$ cat config.mk
export PLATFORM = ihp-sg13g2
export DESIGN_NAME = ucie_rx_ack_nak_tracker
export DESIGN_NICKNAME = d
export VERILOG_FILES = /design/src/rtl/ucie_rx_ack_nak_tracker.sv
export SDC_FILE = /design/constraint.sdc
export NUM_CORES = 1
export LEC_CHECK = 0
export ABC_AREA = 1
export BUFFER_PORTS_ARGS = -buffer_cell sg13g2_buf_2
export CORE_ASPECT_RATIO = 1.25
export CORE_MARGIN = 20
export CORE_UTILIZATION = 30
export DETAILED_ROUTE_END_ITERATION = 16
export HOLD_SLACK_MARGIN = 0.12
export SLEW_MARGIN = 20
export SYNTH_ARGS = -nofsm -noshare
export SYNTH_HDL_FRONTEND = slang
export SYNTH_SLANG_ARGS = --single-unit
$ cat constraint.sdc
create_clock -name clk -period 18.91 [get_ports clk]
set_input_delay 3.782 -clock clk [delete_from_list [all_inputs] [get_ports clk]]
set_output_delay 3.782 -clock clk [all_outputs]
set_load 0.005 [all_outputs]
$ cat src/rtl/ucie_rx_ack_nak_tracker.sv
// UCIe D2D receive sequence tracker: in-order delivery,
// duplicate/bad-flit drop, coalesced ACK and NAK generation.
module ucie_rx_ack_nak_tracker #(
  parameter int FLIT_WIDTH   = 256,
  parameter int ACK_COALESCE = 4,
  parameter int ACK_TIMEOUT  = 64,
  parameter int NAK_TIMEOUT  = 1024
) (
  input  logic                  clk,
  input  logic                  rst,
  input  logic [FLIT_WIDTH-1:0] rx_flit_in,
  input  logic                  rx_flit_valid,
  output logic                  rx_flit_ready,
  input  logic [7:0]            rx_seq_num,
  input  logic                  rx_crc_error,
  output logic [FLIT_WIDTH-1:0] dl_flit_out,
  output logic                  dl_flit_valid,
  input  logic                  dl_flit_ready,
  output logic                  ack_valid,
  output logic                  ack_is_nak,
  output logic [7:0]            ack_seq_num,
  input  logic                  ack_ready,
  output logic [7:0]            expected_seq,
  output logic [15:0]           nak_count,
  output logic [15:0]           drop_count,
  output logic [1:0]            tracker_state
);

  localparam int UW  = $clog2(ACK_COALESCE + 1) + 1;
  localparam int ATW = $clog2(ACK_TIMEOUT + 1);
  localparam int RTW = $clog2(NAK_TIMEOUT + 1);

  localparam logic [UW-1:0]  COAL     = UW'(ACK_COALESCE);
  localparam logic [ATW-1:0] ATO      = ATW'(ACK_TIMEOUT);
  localparam logic [RTW-1:0] RTO_LAST = RTW'(NAK_TIMEOUT - 1);

  typedef enum logic [1:0] {
    ST_NORMAL      = 2'd0,
    ST_NAK_PEND    = 2'd1,
    ST_WAIT_REPLAY = 2'd2
  } state_t;

  state_t                r_state;
  state_t                w_state_nxt;
  logic [FLIT_WIDTH-1:0] r_dl_data;
  logic                  r_dl_valid;
  logic [7:0]            r_exp;
  logic                  r_ack_valid;
  logic                  r_ack_nak;
  logic [7:0]            r_ack_seq;
  logic [15:0]           r_nak_cnt;
  logic [15:0]           r_drop_cnt;
  logic [UW-1:0]         r_unacked;
  logic [UW-1:0]         r_covered;
  logic [ATW-1:0]        r_ack_tmr;
  logic                  r_force;
  logic [RTW-1:0]        r_rtmr;

  logic          w_accept;
  logic [7:0]    w_diff;
  logic          w_good;
  logic          w_dup;
  logic          w_bad;
  logic          w_hs;
  logic          w_ack_hs;
  logic          w_deliver;
  logic          w_drop;
  logic          w_nak_inc;
  logic          w_rtmr_clr;
  logic          w_nak_raise;
  logic          w_ack_cond;
  logic          w_ack_raise;
  logic [UW-1:0] w_ubase;
  logic [UW:0]   w_usum;
  logic [UW-1:0] w_unacked_nxt;

  assign rx_flit_ready = !r_dl_valid || dl_flit_ready;

  assign w_accept = rx_flit_valid && rx_flit_ready;
  assign w_diff   = r_exp - rx_seq_num;
  assign w_good   = w_accept && !rx_crc_error
                    && (rx_seq_num == r_exp);
  assign w_dup    = w_accept && !rx_crc_error
                    && (w_diff != 8'd0) && !w_diff[7];
  assign w_bad    = w_accept && !w_good && !w_dup;
  assign w_hs     = r_ack_valid && ack_ready;
  assign w_ack_hs = w_hs && !r_ack_nak;

  assign w_deliver = w_good && (r_state != ST_NAK_PEND);
  assign w_drop    = w_accept && !w_deliver;

  always_comb begin
    w_state_nxt = r_state;
    w_nak_inc   = 1'b0;
    w_rtmr_clr  = 1'b0;
    unique case (r_state)
      ST_NORMAL: begin
        if (w_bad) begin
          w_state_nxt = ST_NAK_PEND;
          w_nak_inc   = 1'b1;
        end
      end
      ST_NAK_PEND: begin
        if (w_hs && r_ack_nak) begin
          w_state_nxt = ST_WAIT_REPLAY;
          w_rtmr_clr  = 1'b1;
        end
      end
      ST_WAIT_REPLAY: begin
        if (w_good) begin
          w_state_nxt = ST_NORMAL;
        end else if (r_rtmr == RTO_LAST) begin
          w_state_nxt = ST_NAK_PEND;
          w_nak_inc   = 1'b1;
        end
      end
      default: w_state_nxt = ST_NORMAL;
    endcase
  end

  // A NAK may take over the channel on the edge its ACK completes.
  assign w_nak_raise = (w_state_nxt == ST_NAK_PEND)
                       && (!r_ack_valid || w_ack_hs);

  assign w_ack_cond = (r_unacked >= COAL)
                      || ((r_unacked != '0) && (r_ack_tmr >= ATO))
                      || r_force;
  assign w_ack_raise = (r_state == ST_NORMAL)
                       && (w_state_nxt == ST_NORMAL)
                       && !r_ack_valid && w_ack_cond;

  assign w_ubase = w_ack_hs ? (r_unacked - r_covered) : r_unacked;
  assign w_usum  = {1'b0, w_ubase}
                   + {{UW{1'b0}},
                      (w_deliver && (r_state == ST_NORMAL))};
  assign w_unacked_nxt = w_usum[UW] ? {UW{1'b1}} : w_usum[UW-1:0];

  always_ff @(posedge clk or posedge rst) begin
    if (rst) begin
      r_state    <= ST_NORMAL;
      r_dl_data  <= '0;
      r_dl_valid <= 1'b0;
      r_exp      <= 8'd0;
      r_ack_valid <= 1'b0;
      r_ack_nak  <= 1'b0;
      r_ack_seq  <= 8'd0;
      r_nak_cnt  <= 16'd0;
      r_drop_cnt <= 16'd0;
      r_unacked  <= '0;
      r_covered  <= '0;
      r_ack_tmr  <= '0;
      r_force    <= 1'b0;
      r_rtmr     <= '0;
    end else begin
      r_state <= w_state_nxt;

      if (w_deliver) begin
        r_dl_valid <= 1'b1;
        r_dl_data  <= rx_flit_in;
        r_exp      <= r_exp + 8'd1;
      end else if (dl_flit_ready) begin
        r_dl_valid <= 1'b0;
      end

      if (w_nak_raise) begin
        r_ack_valid <= 1'b1;
        r_ack_nak   <= 1'b1;
        r_ack_seq   <= r_exp - 8'd1;
      end else if (w_ack_raise) begin
        r_ack_valid <= 1'b1;
        r_ack_nak   <= 1'b0;
        r_ack_seq   <= r_exp - 8'd1;
        r_covered   <= r_unacked;
      end else if (w_hs) begin
        r_ack_valid <= 1'b0;
      end

      if (w_deliver && (r_state == ST_WAIT_REPLAY)) begin
        r_unacked <= {{(UW-1){1'b0}}, 1'b1};
        r_ack_tmr <= '0;
      end else begin
        r_unacked <= w_unacked_nxt;
        if (w_ack_hs)
          r_ack_tmr <= '0;
        else if ((r_unacked != '0) && !r_ack_valid
                 && (r_ack_tmr != ATO))
          r_ack_tmr <= r_ack_tmr + 1'b1;
      end

      // A duplicate seen during an ACK handshake still earns an ACK.
      if ((r_state == ST_NORMAL) && w_dup)
        r_force <= 1'b1;
      else if (w_ack_hs)
        r_force <= 1'b0;

      if (w_rtmr_clr)
        r_rtmr <= '0;
      else if ((r_state == ST_WAIT_REPLAY) && (r_rtmr != RTO_LAST))
        r_rtmr <= r_rtmr + 1'b1;

      if (w_nak_inc && (r_nak_cnt != 16'hFFFF))
        r_nak_cnt <= r_nak_cnt + 16'd1;
      if (w_drop && (r_drop_cnt != 16'hFFFF))
        r_drop_cnt <= r_drop_cnt + 16'd1;
    end
  end

  assign dl_flit_out   = r_dl_data;
  assign dl_flit_valid = r_dl_valid;
  assign ack_valid     = r_ack_valid;
  assign ack_is_nak    = r_ack_nak;
  assign ack_seq_num   = r_ack_seq;
  assign expected_seq  = r_exp;
  assign nak_count     = r_nak_cnt;
  assign drop_count    = r_drop_cnt;
  assign tracker_state = r_state;

endmodule

==> results.txt, run 1 <==
----------------------------------------------------
[Route]
  Starting DRC count in detailed routing ... 370
  Vias post-DR ... 9880
  Metal4 layer wire length in the routed design ... 588 um
  WL Metal3 ... 37100 um
  WL Metal2 ... 25600 um
  Mean number of vias per cell ... 5.69
  Initial DRT Pass Iterations ... 4
  Routed length per instance ... 36.5 um
  Total DRC errors in the routed layout ... 0
  Remaining antenna violation count after routing ... 0
  Routed WL ... 63400 um

[Pwr]
  Maximum VDD drop ... 0.000817 V
  Power density cells ... 56.7 nW/um^2
  Leak Pwr ... 3.31 uW

[Synth]
  Most numerous cell types in the synthesized netlist ... dfrbpq_1, mux2_1, nand2_1
  Most instantiated library cell after synthesis ... dfrbpq_1
  Synthesized instance count ... 1032
  Post-synthesis cell area ... 25100 um^2
  Top cell type's share of synthesized area ... 65.5%
  Top area cells in the synthesized netlist ... dfrbpq_1, mux2_1, nand2_1
  Number of register bits inferred by synthesis ... 336
  Syn Area/Cell ... 24.4 um^2
  Number of distinct library cells after synthesis ... 33
  Post-Syn Nets ... 1302
  Leading area contributor after synthesis ... dfrbpq_1
  Count of synthesis-stage warnings from yosys ... 1
  Dominant synthesized flop cell ... dfrbpq_1
  Proportion of synthesized chip area in sequential cells ... 65.5%

[Placed design]
  DP Worst Slack ... 11.08 ns
  Global placer's final weighted congestion ... 0.688
  Placed wire-length estimate after detailed placement ... 53100 um
  IO Port Bufs ... 579
  Area after DPL ... 30700 um^2

[CTS]
  TritonCTS clock tree ... done
  Total setup buffers inserted after CTS ... 0
  Clock net sink count ... 336
  Clock latency of the later-clocked register in the worst-skew pair ... 0.28 ns
  Post-CTS clock slew at the launch and capture registers of the worst setup and hold paths ... 0.02 ns
  Clock root buffer ... buf_16
  Count of cells resized by post-cts repair ... 0
  Maximum clock insertion buffer count ... 3
  Deepest level of the CTS H-tree ... 3
  CTS Buf Count ... 51
  CTS hold repair buffers ... 0

[STA]
  Max-fanout violation count ... 0
  Clock period minus worst slack ... 7.84 ns
  Relative slew slack ... 86.5%
  Final clock skew ... 0.00844 ns
  PnR worst setup slack ... 11.07 ns
  Setup TNS ... 0 ns
  Period utilization ... 41.5%
  Slew @ Worst Pin ... 0.339 ns
  Setup repair after global routing missed its margin ... false
  Fmax ... 0.127 GHz
  Final Max Slew Viols ... 0
  Minimum hold slack ... 0.288 ns
  Hold Vio Cnt, Final ... 0
  Total of endpoints with negative setup slack in the final report ... 0

[Worst setup path]
  Arrival time at the worst endpoint ... 4.06 ns
  Crit path max fanout ... 3
  Crit Path Class ... primary input to output port
  CP peak stage delay ... 0.12 ns
  Critical Path RT ... 15.13 ns
  Critical path's slowest cell ... nand2b_1
  Crit-path most repeated cell ... buf_2
  Capturing element type of the critical path ... output port
  Series of cell instances along the critical path ... buf_2 -> nand2b_1 -> buf_2
  Startpoint type of the worst setup path ... primary input

[Final layout]
  Fraction of final layout cells sized beyond drive strength 1 ... 39.0%
  P&R area growth vs syn ... 32.5%
  Diodes inserted ... 0
  Count of filler cells inserted in the layout ... 4853
  Design area ... 33300 um^2
  Net count, final ... 2003

[Die]
  Vert. Die Dim ... 364 um
  Io pins ... 580
  Die X-Extent ... 299 um
  Row count ... 84
  Die Outline Area ... 109000 um^2
  Std-Cell Core Area ... 82100 um^2
  Count of inserted tapcells ... 0
  Effective utilization at floorplan ... 30.6%

[GRT]
  Wire length of the first global-routing pass ... 90600 um
  Global-route usage over all layers ... 7.42%
  Vias in the first global route ... 11297
  Total congestion overflow ... 0
  Largest net degree at the start of global routing ... 9
  Antenna violations before repair ... 0

[Run status]
  Result of the run ... completed

[Run]
  Max capacitance violation total ... 0

[Hold path]
  Worst hold path class ... flip-flop to flip-flop

----------------------------------------------------
per-stage QoR:
step / total power (uW) / instances / util, %
2_1_floorplan: 1180 / 1032 / -
5_1_grt: 1940 / 1737 / 40.6
3_3_place_gp: 1240 / 1680 / 37.4
6_report: 1890 / 1737 / 40.6
3_5_place_dp: 1240 / 1680 / 37.4
4_1_cts: 1900 / 1737 / 40.6
report_power, final:
| group | switching, uW | total (uW) | internal, uW |
|---|---|---|---|
| sequential | 29.6 | 1070 | 1040 |
| combinational | 85.7 | 162 | 76.5 |
| clock | 213 | 654 | 438 |
| total | 329 | 1890 | 1560 |
routing by layer:
layer	vias up	global-route usage, %	part of all wire, %
Metal4	6	0.0590	0.93
Metal3	83	15.3	59
Metal2	4607	14.0	40
Metal1	5184	-	-
Metal5	-	0	0.027
cell type report:
| type | count | area, um^2 | share of cell area (%) |
|---|---|---|---|
| timing repair buffer | 687 | 6040 | 18.1 |
| clock buffer | 57 | 2590 | 7.76 |
| inverter | 53 | 292 | 0.877 |
| sequential | 336 | 16500 | 49.4 |
| multi-input combinational | 604 | 7950 | 23.8 |
state kept, by name, summed over array words and instances, names as in the netlist:
register and count:
tracker_state 2, ack_is_nak 1, drop_count 16, r_ack_tmr 7, expected_seq 8, r_rtmr 11
ack_valid 1, r_unacked 4, dl_flit_valid 1, ack_seq_num 8, nak_count 16, r_force 1
r_covered 4, dl_flit_out 256
cell families (layout without fill, tap and decap cells):
group                     count (synthesis)  after routing  synth area share, %
muxes                                   256            256                 18.5
and+or+nand+nor                         244            244                 8.37
buffers and inverters                    92            797                 2.92
xor gates and xnor gates                 44             44                 2.54
AOI/OAI and AO/OA                        60             60                 2.22
DFF                                     336            336                 65.5
cell usage in the layout, fill, tap and decap left out, drive strengths merged, types with 8 or more instances in the layout:
cell / synthesis / routed
buf: 39 / 744
dfrbpq: 336 / 336
mux2: 256 / 256
nand2: 103 / 103
inv: 53 / 53
nor2: 52 / 52
o21ai: 36 / 36
xnor2: 32 / 32
nor3: 25 / 25
nand3: 24 / 24
a21oi: 20 / 20
nor2b: 13 / 13
xor2: 12 / 12
and2: 10 / 10
nand2b: 8 / 8
critical path: cells and delay by family:
family | cells | cell delay (ns)
buffers and inverters | 2 | 0.17
and+or+nand+nor | 1 | 0.12
path summary, 6_finish.rpt:
path	start	end	slack, ns	cells past startpoint
setup / recovery	dl_flit_ready	rx_flit_ready	11.07	3
hold / removal	r_rtmr[10]	r_rtmr[10]	0.29	2
setup reg to reg	expected_seq[7]	dl_flit_out[103]	15.79	17
hold reg to reg	r_rtmr[10]	r_rtmr[10]	0.29	2
max in group asynchronous	rst	dl_flit_out[33]	13.52	8
min in group asynchronous	rst	dl_flit_out[134]	3.87	2
Power figures use the tool's default switching activity.
==> inputs of run 2 (changes only) <==
- ABC_AREA: 1 -> 0
- clock period: 18.91 -> 7.3 ns (I/O delays scaled with it)
==> results.txt, run 2 <==
----------------------------------------------------
[CTS]
  Total setup buffers inserted after CTS ... 0 (unchanged)
  CTS hold repair buffers ... 0 (unchanged)
  Clock net sink count ... 336 (unchanged)
  Post-CTS clock slew at the launch and capture registers of the worst setup and hold paths ... 0.03 ns (was 0.02 ns)
  Deepest level of the CTS H-tree ... 3 (unchanged)
  Count of cells resized by post-cts repair ... 0 (unchanged)
  CTS Buf Count ... 51 (unchanged)
  Clock latency of the later-clocked register in the worst-skew pair ... 0.29 ns (was 0.28 ns)
  Clock root buffer ... buf_16 (unchanged)
  Maximum clock insertion buffer count ... 3 (unchanged)
  TritonCTS clock tree ... done (unchanged)

[Synth]
  Synthesized instance count ... 973 (was 1032)
  Top cell type's share of synthesized area ... 64.4% (was 65.5%)
  Number of register bits inferred by synthesis ... 336 (unchanged)
  Dominant synthesized flop cell ... dfrbpq_1 (unchanged)
  Number of distinct library cells after synthesis ... 34 (was 33)
  Post-synthesis cell area ... 25500 um^2 (was 25100 um^2)
  Leading area contributor after synthesis ... dfrbpq_1 (unchanged)
  Proportion of synthesized chip area in sequential cells ... 64.4% (was 65.5%)
  Most numerous cell types in the synthesized netlist ... dfrbpq_1, mux2_1, xnor2_1 (was dfrbpq_1, mux2_1, nand2_1)
  Post-Syn Nets ... 1243 (was 1302)
  Syn Area/Cell ... 26.3 um^2 (was 24.4 um^2)
  Most instantiated library cell after synthesis ... dfrbpq_1 (unchanged)
  Count of synthesis-stage warnings from yosys ... 1 (unchanged)
  Top area cells in the synthesized netlist ... dfrbpq_1, mux2_1, xnor2_1 (was dfrbpq_1, mux2_1, nand2_1)

[Pwr]
  Power density cells ... 148 nW/um^2 (was 56.7 nW/um^2)
  Power Total ... 4920 uW (was 1890 uW)
  Maximum VDD drop ... 0.00250 V (was 0.000817 V)
  Leak Pwr ... 3.42 uW (was 3.31 uW)

[Final layout]
  Net count, final ... 1918 (was 2003)
  P&R area growth vs syn ... 30.0% (was 32.5%)
  Max FFs per register ... 256 (unchanged)
  Diodes inserted ... 0 (unchanged)
  Most common library cell in the layout ignoring fill and taps ... buf_2 (unchanged)
  Fraction of final layout cells sized beyond drive strength 1 ... 39.1% (was 39.0%)
  Commonest cells after routing, fill and taps aside ... buf_2, dfrbpq_1, mux2_1, buf_1, buf_16 (was buf_2, dfrbpq_1, mux2_1, buf_1, nand2_1)

[STA]
  Hold Vio Cnt, Final ... 0 (unchanged)
  Period utilization ... 53.1%
  Clock period minus worst slack ... 3.88 ns
  Fmax ... 0.258 GHz
  Final Max Slew Viols ... 0 (unchanged)
  Final clock skew ... 0.00641 ns (was 0.00844 ns)
  Slew @ Worst Pin ... 0.401 ns (was 0.339 ns)
  Max-fanout violation count ... 0 (unchanged)
  Setup TNS ... 0 ns (unchanged)
  Setup repair after global routing missed its margin ... false (unchanged)
  PnR worst setup slack ... 3.42 ns (was 11.07 ns)
  Relative slew slack ... 84.0% (was 86.5%)
  Total of endpoints with negative setup slack in the final report ... 0 (unchanged)

[GRT]
  Total congestion overflow ... 0 (unchanged)
  Metal2 track demand over resource ... 14.2% (was 14.0%)
  Layer with the highest usage ... Metal2 (was Metal3)
  Global-route usage over all layers ... 6.95% (was 7.42%)
  Metal3 track utilization from global routing ... 13.5% (was 15.3%)
  Antenna violations before repair ... 0 (unchanged)
  Largest net degree at the start of global routing ... 9 (unchanged)
  Wire length of the first global-routing pass ... 85800 um (was 90600 um)
  Metal4 track demand over resource in global routing ... 0.0310% (was 0.0590%)
  Vias in the first global route ... 10629 (was 11297)

[Worst setup path]
  Series of cell instances along the critical path ... buf_2 -> xnor2_1 -> nand4_1 -> or4_1 -> nor2_1 -> buf_1 -> buf_1 -> buf_1 -> buf_1 -> buf_1 -> mux2_1 (was buf_2 -> nand2b_1 -> buf_2)
  Arrival time at the worst endpoint ... 4.04 ns (was 4.06 ns)
  Crit path max fanout ... 8 (was 3)
  CP peak stage delay ... 0.38 ns (was 0.12 ns)
  Critical path buffers and inverters ... 6 (was 2)
  Crit Path Class ... primary input to flip-flop (was primary input to output port)
  Startpoint type of the worst setup path ... primary input (unchanged)
  Crit-path most repeated cell ... buf_1 (was buf_2)
  Critical path's slowest cell ... or4_1 (was nand2b_1)
  Cell family with the largest share of critical-path delay ... buffers and inverters (unchanged)
  Critical Path RT ... 7.46 ns (was 15.13 ns)
  Capturing element type of the critical path ... flip-flop (was output port)

[Route]
  Total DRC errors in the routed layout ... 0 (unchanged)
  Routed length per instance ... 37.3 um (was 36.5 um)
  Routed WL ... 61600 um (was 63400 um)
  Vias post-DR ... 9658 (was 9880)
  Initial DRT Pass Iterations ... 4 (unchanged)
  Starting DRC count in detailed routing ... 389 (was 370)
  Remaining antenna violation count after routing ... 0 (unchanged)
  Mean number of vias per cell ... 5.85 (was 5.69)

[Run]
  Max capacitance violation total ... 0 (unchanged)

[Die]
  Count of inserted tapcells ... 0 (unchanged)
  Die Outline Area ... 110000 um^2 (was 109000 um^2)
  Std-Cell Core Area ... 83700 um^2 (was 82100 um^2)
  Vert. Die Dim ... 366 um (was 364 um)
  Effective utilization at floorplan ... 30.5% (was 30.6%)
  Die X-Extent ... 301 um (was 299 um)
  Io pins ... 580 (unchanged)
  Row count ... 85 (was 84)

[Placed design]
  Placed wire-length estimate after detailed placement ... 50500 um (was 53100 um)
  Global placer's final weighted congestion ... 0.628 (was 0.688)
  IO Port Bufs ... 579 (unchanged)
  DP Worst Slack ... 3.13 ns (was 11.08 ns)

[Run status]
  Result of the run ... completed (unchanged)

[Hold path]
  Worst hold path class ... flip-flop to flip-flop (unchanged)

----------------------------------------------------
[run 2: cell types whose count changed after synthesis, sizes merged, moves of 15 or more]
cell / before / now
nand2: 103 / 31
inv: 53 / 14
o21ai: 36 / 12
buf: 39 / 56
mux2: 256 / 272
nor2: 52 / 37
[run 2: cell families after synthesis]
kind of cell / count (synthesis) / synth area share, %
AO/OA/AOI/OAI: 39 / 1.62
XOR/XNOR: 67 / 3.81
buffers and inverters: 70 / 3.84
flip-flops: 336 / 64.4
multiplexers: 272 / 19.3
AND/OR/NAND/NOR: 189 / 6.96
[run 2: metrics by stage]
step / util, % / cell area [um^2] / cells / hold slack (ns)
6_report: 39.6 / 33200 / 1652 / 0.287
5_1_grt: 39.6 / 33200 / 1652 / 0.305
3_3_place_gp: 36.6 / 30600 / 1595 / 0.279
4_1_cts: 39.6 / 33200 / 1652 / 0.286
3_5_place_dp: 36.6 / 30600 / 1595 / 0.279
2_1_floorplan: - / 25500 / 973 / 0.262
[run 2: per-layer routing]
metal,up-vias,share of wire (%),routed length (um)
Metal3,95,56,34300
Metal4,0,0.65,400
Metal2,4537,44,26900
Metal5,-,0,0
Metal1,5026,-,-
[run 2: worst register-to-register path, delay by kind of cell, from the launching register on]
kind          cells  stage delay (ns)
buf+inv           5             1.22
flops             1             0.26
mux               1             0.22
simple gates      4             1.09
[run 2: report_power, final]
| part | internal [uW] | switching, uW |
|---|---|---|
| sequential | 2710 | 91.7 |
| clock | 1130 | 554 |
| combinational | 226 | 200 |
| total | 4070 | 846 |
[run 2: final timing paths]
kind / from / end / slack (ns) / depth (start not counted)
worst max register to register: expected_seq[6] / dl_flit_out[14] / 4.38 / 10
worst max-delay path: rx_seq_num[5] / dl_flit_out[14] / 3.42 / 11
min in group asynchronous: rst / dl_flit_out[128] / 1.45 / 2
max in group asynchronous: rst / dl_flit_out[30] / 4.49 / 7
worst min register to register: r_force / r_force / 0.29 / 2
worst min-delay path: r_force / r_force / 0.29 / 2
[run 2: cell type report]
cell class,instances,area [um^2]
Inverter,14,78.0
Multi-Input combinational cell,567,8100
Timing Repair Buffer,678,5970
Clock buffer,57,2590
Sequential cell,336,16500
Fill cell,4896,50500
==> inputs of run 3 (changes only) <==
- ABC_AREA: 0 -> 1
- clock period: 7.3 -> 3.5 ns (I/O delays scaled with it)
==> results.txt, run 3 (synthesized netlist as in run 1, its figures left out) <==
----------------------------------------------------
[Worst setup path]
  Critical Path RT ... 3.66 ns (was 7.46 ns)
  Crit Path Class ... primary input to flip-flop (unchanged)
  Arrival time at the worst endpoint ... 2.57 ns (was 4.04 ns)
  Crit path max fanout ... 8 (unchanged)
  Startpoint type of the worst setup path ... primary input (unchanged)
  Capturing element type of the critical path ... flip-flop (unchanged)

[CTS]
  Total setup buffers inserted after CTS ... 0 (unchanged)
  CTS Buf Count ... 51 (unchanged)
  Clock net sink count ... 336 (unchanged)
  Deepest level of the CTS H-tree ... 3 (unchanged)
  Count of cells resized by post-cts repair ... 0 (unchanged)
  Maximum clock insertion buffer count ... 3 (unchanged)
  Post-CTS clock slew at the launch and capture registers of the worst setup and hold paths ... 0.02 ns (was 0.03 ns)
  CTS hold repair buffers ... 0 (unchanged)
  Clock root buffer ... buf_16 (unchanged)
  TritonCTS clock tree ... done (unchanged)
  Clock latency of the later-clocked register in the worst-skew pair ... 0.28 ns (was 0.29 ns)

[STA]
  PnR worst setup slack ... 1.09 ns (was 3.42 ns)
  Clock period minus worst slack ... 2.41 ns
  Final Max Slew Viols ... 0 (unchanged)
  Hold Vio Cnt, Final ... 0 (unchanged)
  Final clock skew ... 0.00747 ns (was 0.00641 ns)
  Max-fanout violation count ... 0 (unchanged)
  Relative slew slack ... 85.3% (was 84.0%)
  Total of endpoints with negative setup slack in the final report ... 0 (unchanged)
  Slew @ Worst Pin ... 0.368 ns (was 0.401 ns)
  Setup repair after global routing missed its margin ... false (unchanged)
  Setup TNS ... 0 ns (unchanged)
  Period utilization ... 68.9%
  Fmax ... 0.415 GHz

[Placed design]
  DP Cell Count ... 1686 (was 1595)
  DP Worst Slack ... 0.775 ns (was 3.13 ns)
  IO Port Bufs ... 579 (unchanged)
  Area after DPL ... 30800 um^2 (was 30600 um^2)
  Placed wire-length estimate after detailed placement ... 52700 um (was 50500 um)
  Global placer's final weighted congestion ... 0.677 (was 0.628)

[Route]
  Routed WL ... 63600 um (was 61600 um)
  Metal4 layer wire length in the routed design ... 251 um (was 400 um)
  WL Metal2 ... 25100 um (was 26900 um)
  Total DRC errors in the routed layout ... 0 (unchanged)
  WL Metal3 ... 38200 um (was 34300 um)
  Mean number of vias per cell ... 5.60 (was 5.85)
  Initial DRT Pass Iterations ... 5 (was 4)
  Routed length per instance ... 36.5 um (was 37.3 um)
  Vias post-DR ... 9760 (was 9658)
  Remaining antenna violation count after routing ... 0 (unchanged)
  Starting DRC count in detailed routing ... 276 (was 389)

[GRT]
  Wire length of the first global-routing pass ... 89900 um (was 85800 um)
  Vias in the first global route ... 11225 (was 10629)
  Largest net degree at the start of global routing ... 9 (unchanged)
  Total congestion overflow ... 0 (unchanged)
  Antenna violations before repair ... 0 (unchanged)
  Global-route usage over all layers ... 7.46% (was 6.95%)

[Final layout]
  P&R area growth vs syn ... 32.9% (was 30.0%)
  Most common library cell in the layout ignoring fill and taps ... buf_2 (unchanged)
  Post-layout util ... 40.7% (was 39.6%)
  Final non-filler cell total ... 1743 (was 1652)
  Fraction of final layout cells sized beyond drive strength 1 ... 39.5% (was 39.1%)
  Diodes inserted ... 0 (unchanged)
  Commonest cells after routing, fill and taps aside ... buf_2, dfrbpq_1, mux2_1, buf_1, nand2_1 (was buf_2, dfrbpq_1, mux2_1, buf_1, buf_16)
  Net count, final ... 2009 (was 1918)
  Max FFs per register ... 256 (unchanged)
  Design area ... 33400 um^2 (was 33200 um^2)

[Pwr]
  Power density cells ... 305 nW/um^2 (was 148 nW/um^2)
  Maximum VDD drop ... 0.00638 V (was 0.00250 V)
  Switching power summed over all nets ... 1790 uW (was 846 uW)
  Fraction of power spent switching nets ... 17.5% (was 17.2%)
  Proportion of power drawn by the clock network ... 34.6% (was 34.4%)
  Share of total power in combinational logic ... 8.6% (was 8.7%)
  Leak Pwr ... 3.32 uW (was 3.42 uW)
  Register share of total power ... 56.8% (was 56.9%)
  P_int ... 8410 uW (was 4070 uW)

[Die]
  Die Outline Area ... 109000 um^2 (was 110000 um^2)
  Std-Cell Core Area ... 82100 um^2 (was 83700 um^2)
  Count of inserted tapcells ... 0 (unchanged)
  Effective utilization at floorplan ... 30.6% (was 30.5%)
  Row count ... 84 (was 85)
  Vert. Die Dim ... 364 um (was 366 um)
  Die X-Extent ... 299 um (was 301 um)
  Io pins ... 580 (unchanged)

[Run status]
  Result of the run ... completed (unchanged)

[Run]
  Max capacitance violation total ... 0 (unchanged)

[Hold path]
  Worst hold path class ... flip-flop to flip-flop (unchanged)

----------------------------------------------------
[run 3: changes by cell type in the layout (fill, tap and decap cells not counted), sizes merged, moves of 10 or more]
cell and change:
inv +39, o21ai +24, nand2b -12, buf +15, nor2 +15, nand2 +72
xnor2 -12, mux2 -16, xor2 -11, nand4 -10
[run 3: area by class of cell]
cell class	instances	area (um^2)
Multi-Input combinational cell	604	7950
Clock buffer	57	2590
Inverter	53	298
Timing Repair Buffer	693	6120
Fill cell	4793	48700
Sequential cell	336	16500
[run 3: per-stage QoR]
step	total power (uW)	hold WS (ns)
final	10200	0.290
after global routing	10500	0.304
after CTS	10300	0.283
after detailed placement	6720	0.274
after global placement	6700	0.275
after floorplan	6320	0.257
[run 3: per-layer routing]
metal | GRT usage, % | part of all wire (%)
Metal2 | 13.7 | 39
Metal3 | 15.8 | 60
Metal4 | 0 | 0.39
Metal5 | 0 | 0.077
[run 3: worst paths after layout]
check | startpoint | endpoint | slack (ns) | depth (start not counted)
max | rx_seq_num[4] | dl_flit_out[146] | 1.09 | 13
min in group asynchronous | rst | dl_flit_out[168] | 0.80 | 3
max in group asynchronous | rst | dl_flit_out[97] | 1.86 | 6
min | r_rtmr[10] | r_rtmr[10] | 0.29 | 2
max reg2reg | expected_seq[4] | dl_flit_out[146] | 1.22 | 13
min reg2reg | r_rtmr[10] | r_rtmr[10] | 0.29 | 2
[run 3: critical path, cell delays in order]
cell     delay (ns)
buf_2          0.07
nor2_1         0.05
nor3_1         0.32
nand2_1        0.14
nor3_2         0.12
nand2_2        0.11
inv_2          0.06
nand2_1        0.19
buf_8          0.15
buf_1          0.09
buf_1          0.18
buf_1          0.22
mux2_1         0.17
[run 3: power by group through the flow]
stage          logic, uW  registers, uW  clock network (uW)
2_1_floorplan        517           5800                   0
3_3_place_gp         876           5820                   0
3_5_place_dp         889           5830                   0
4_1_cts              893           5790                3580
5_1_grt              988           5820                3720
6_report             880           5790                3530
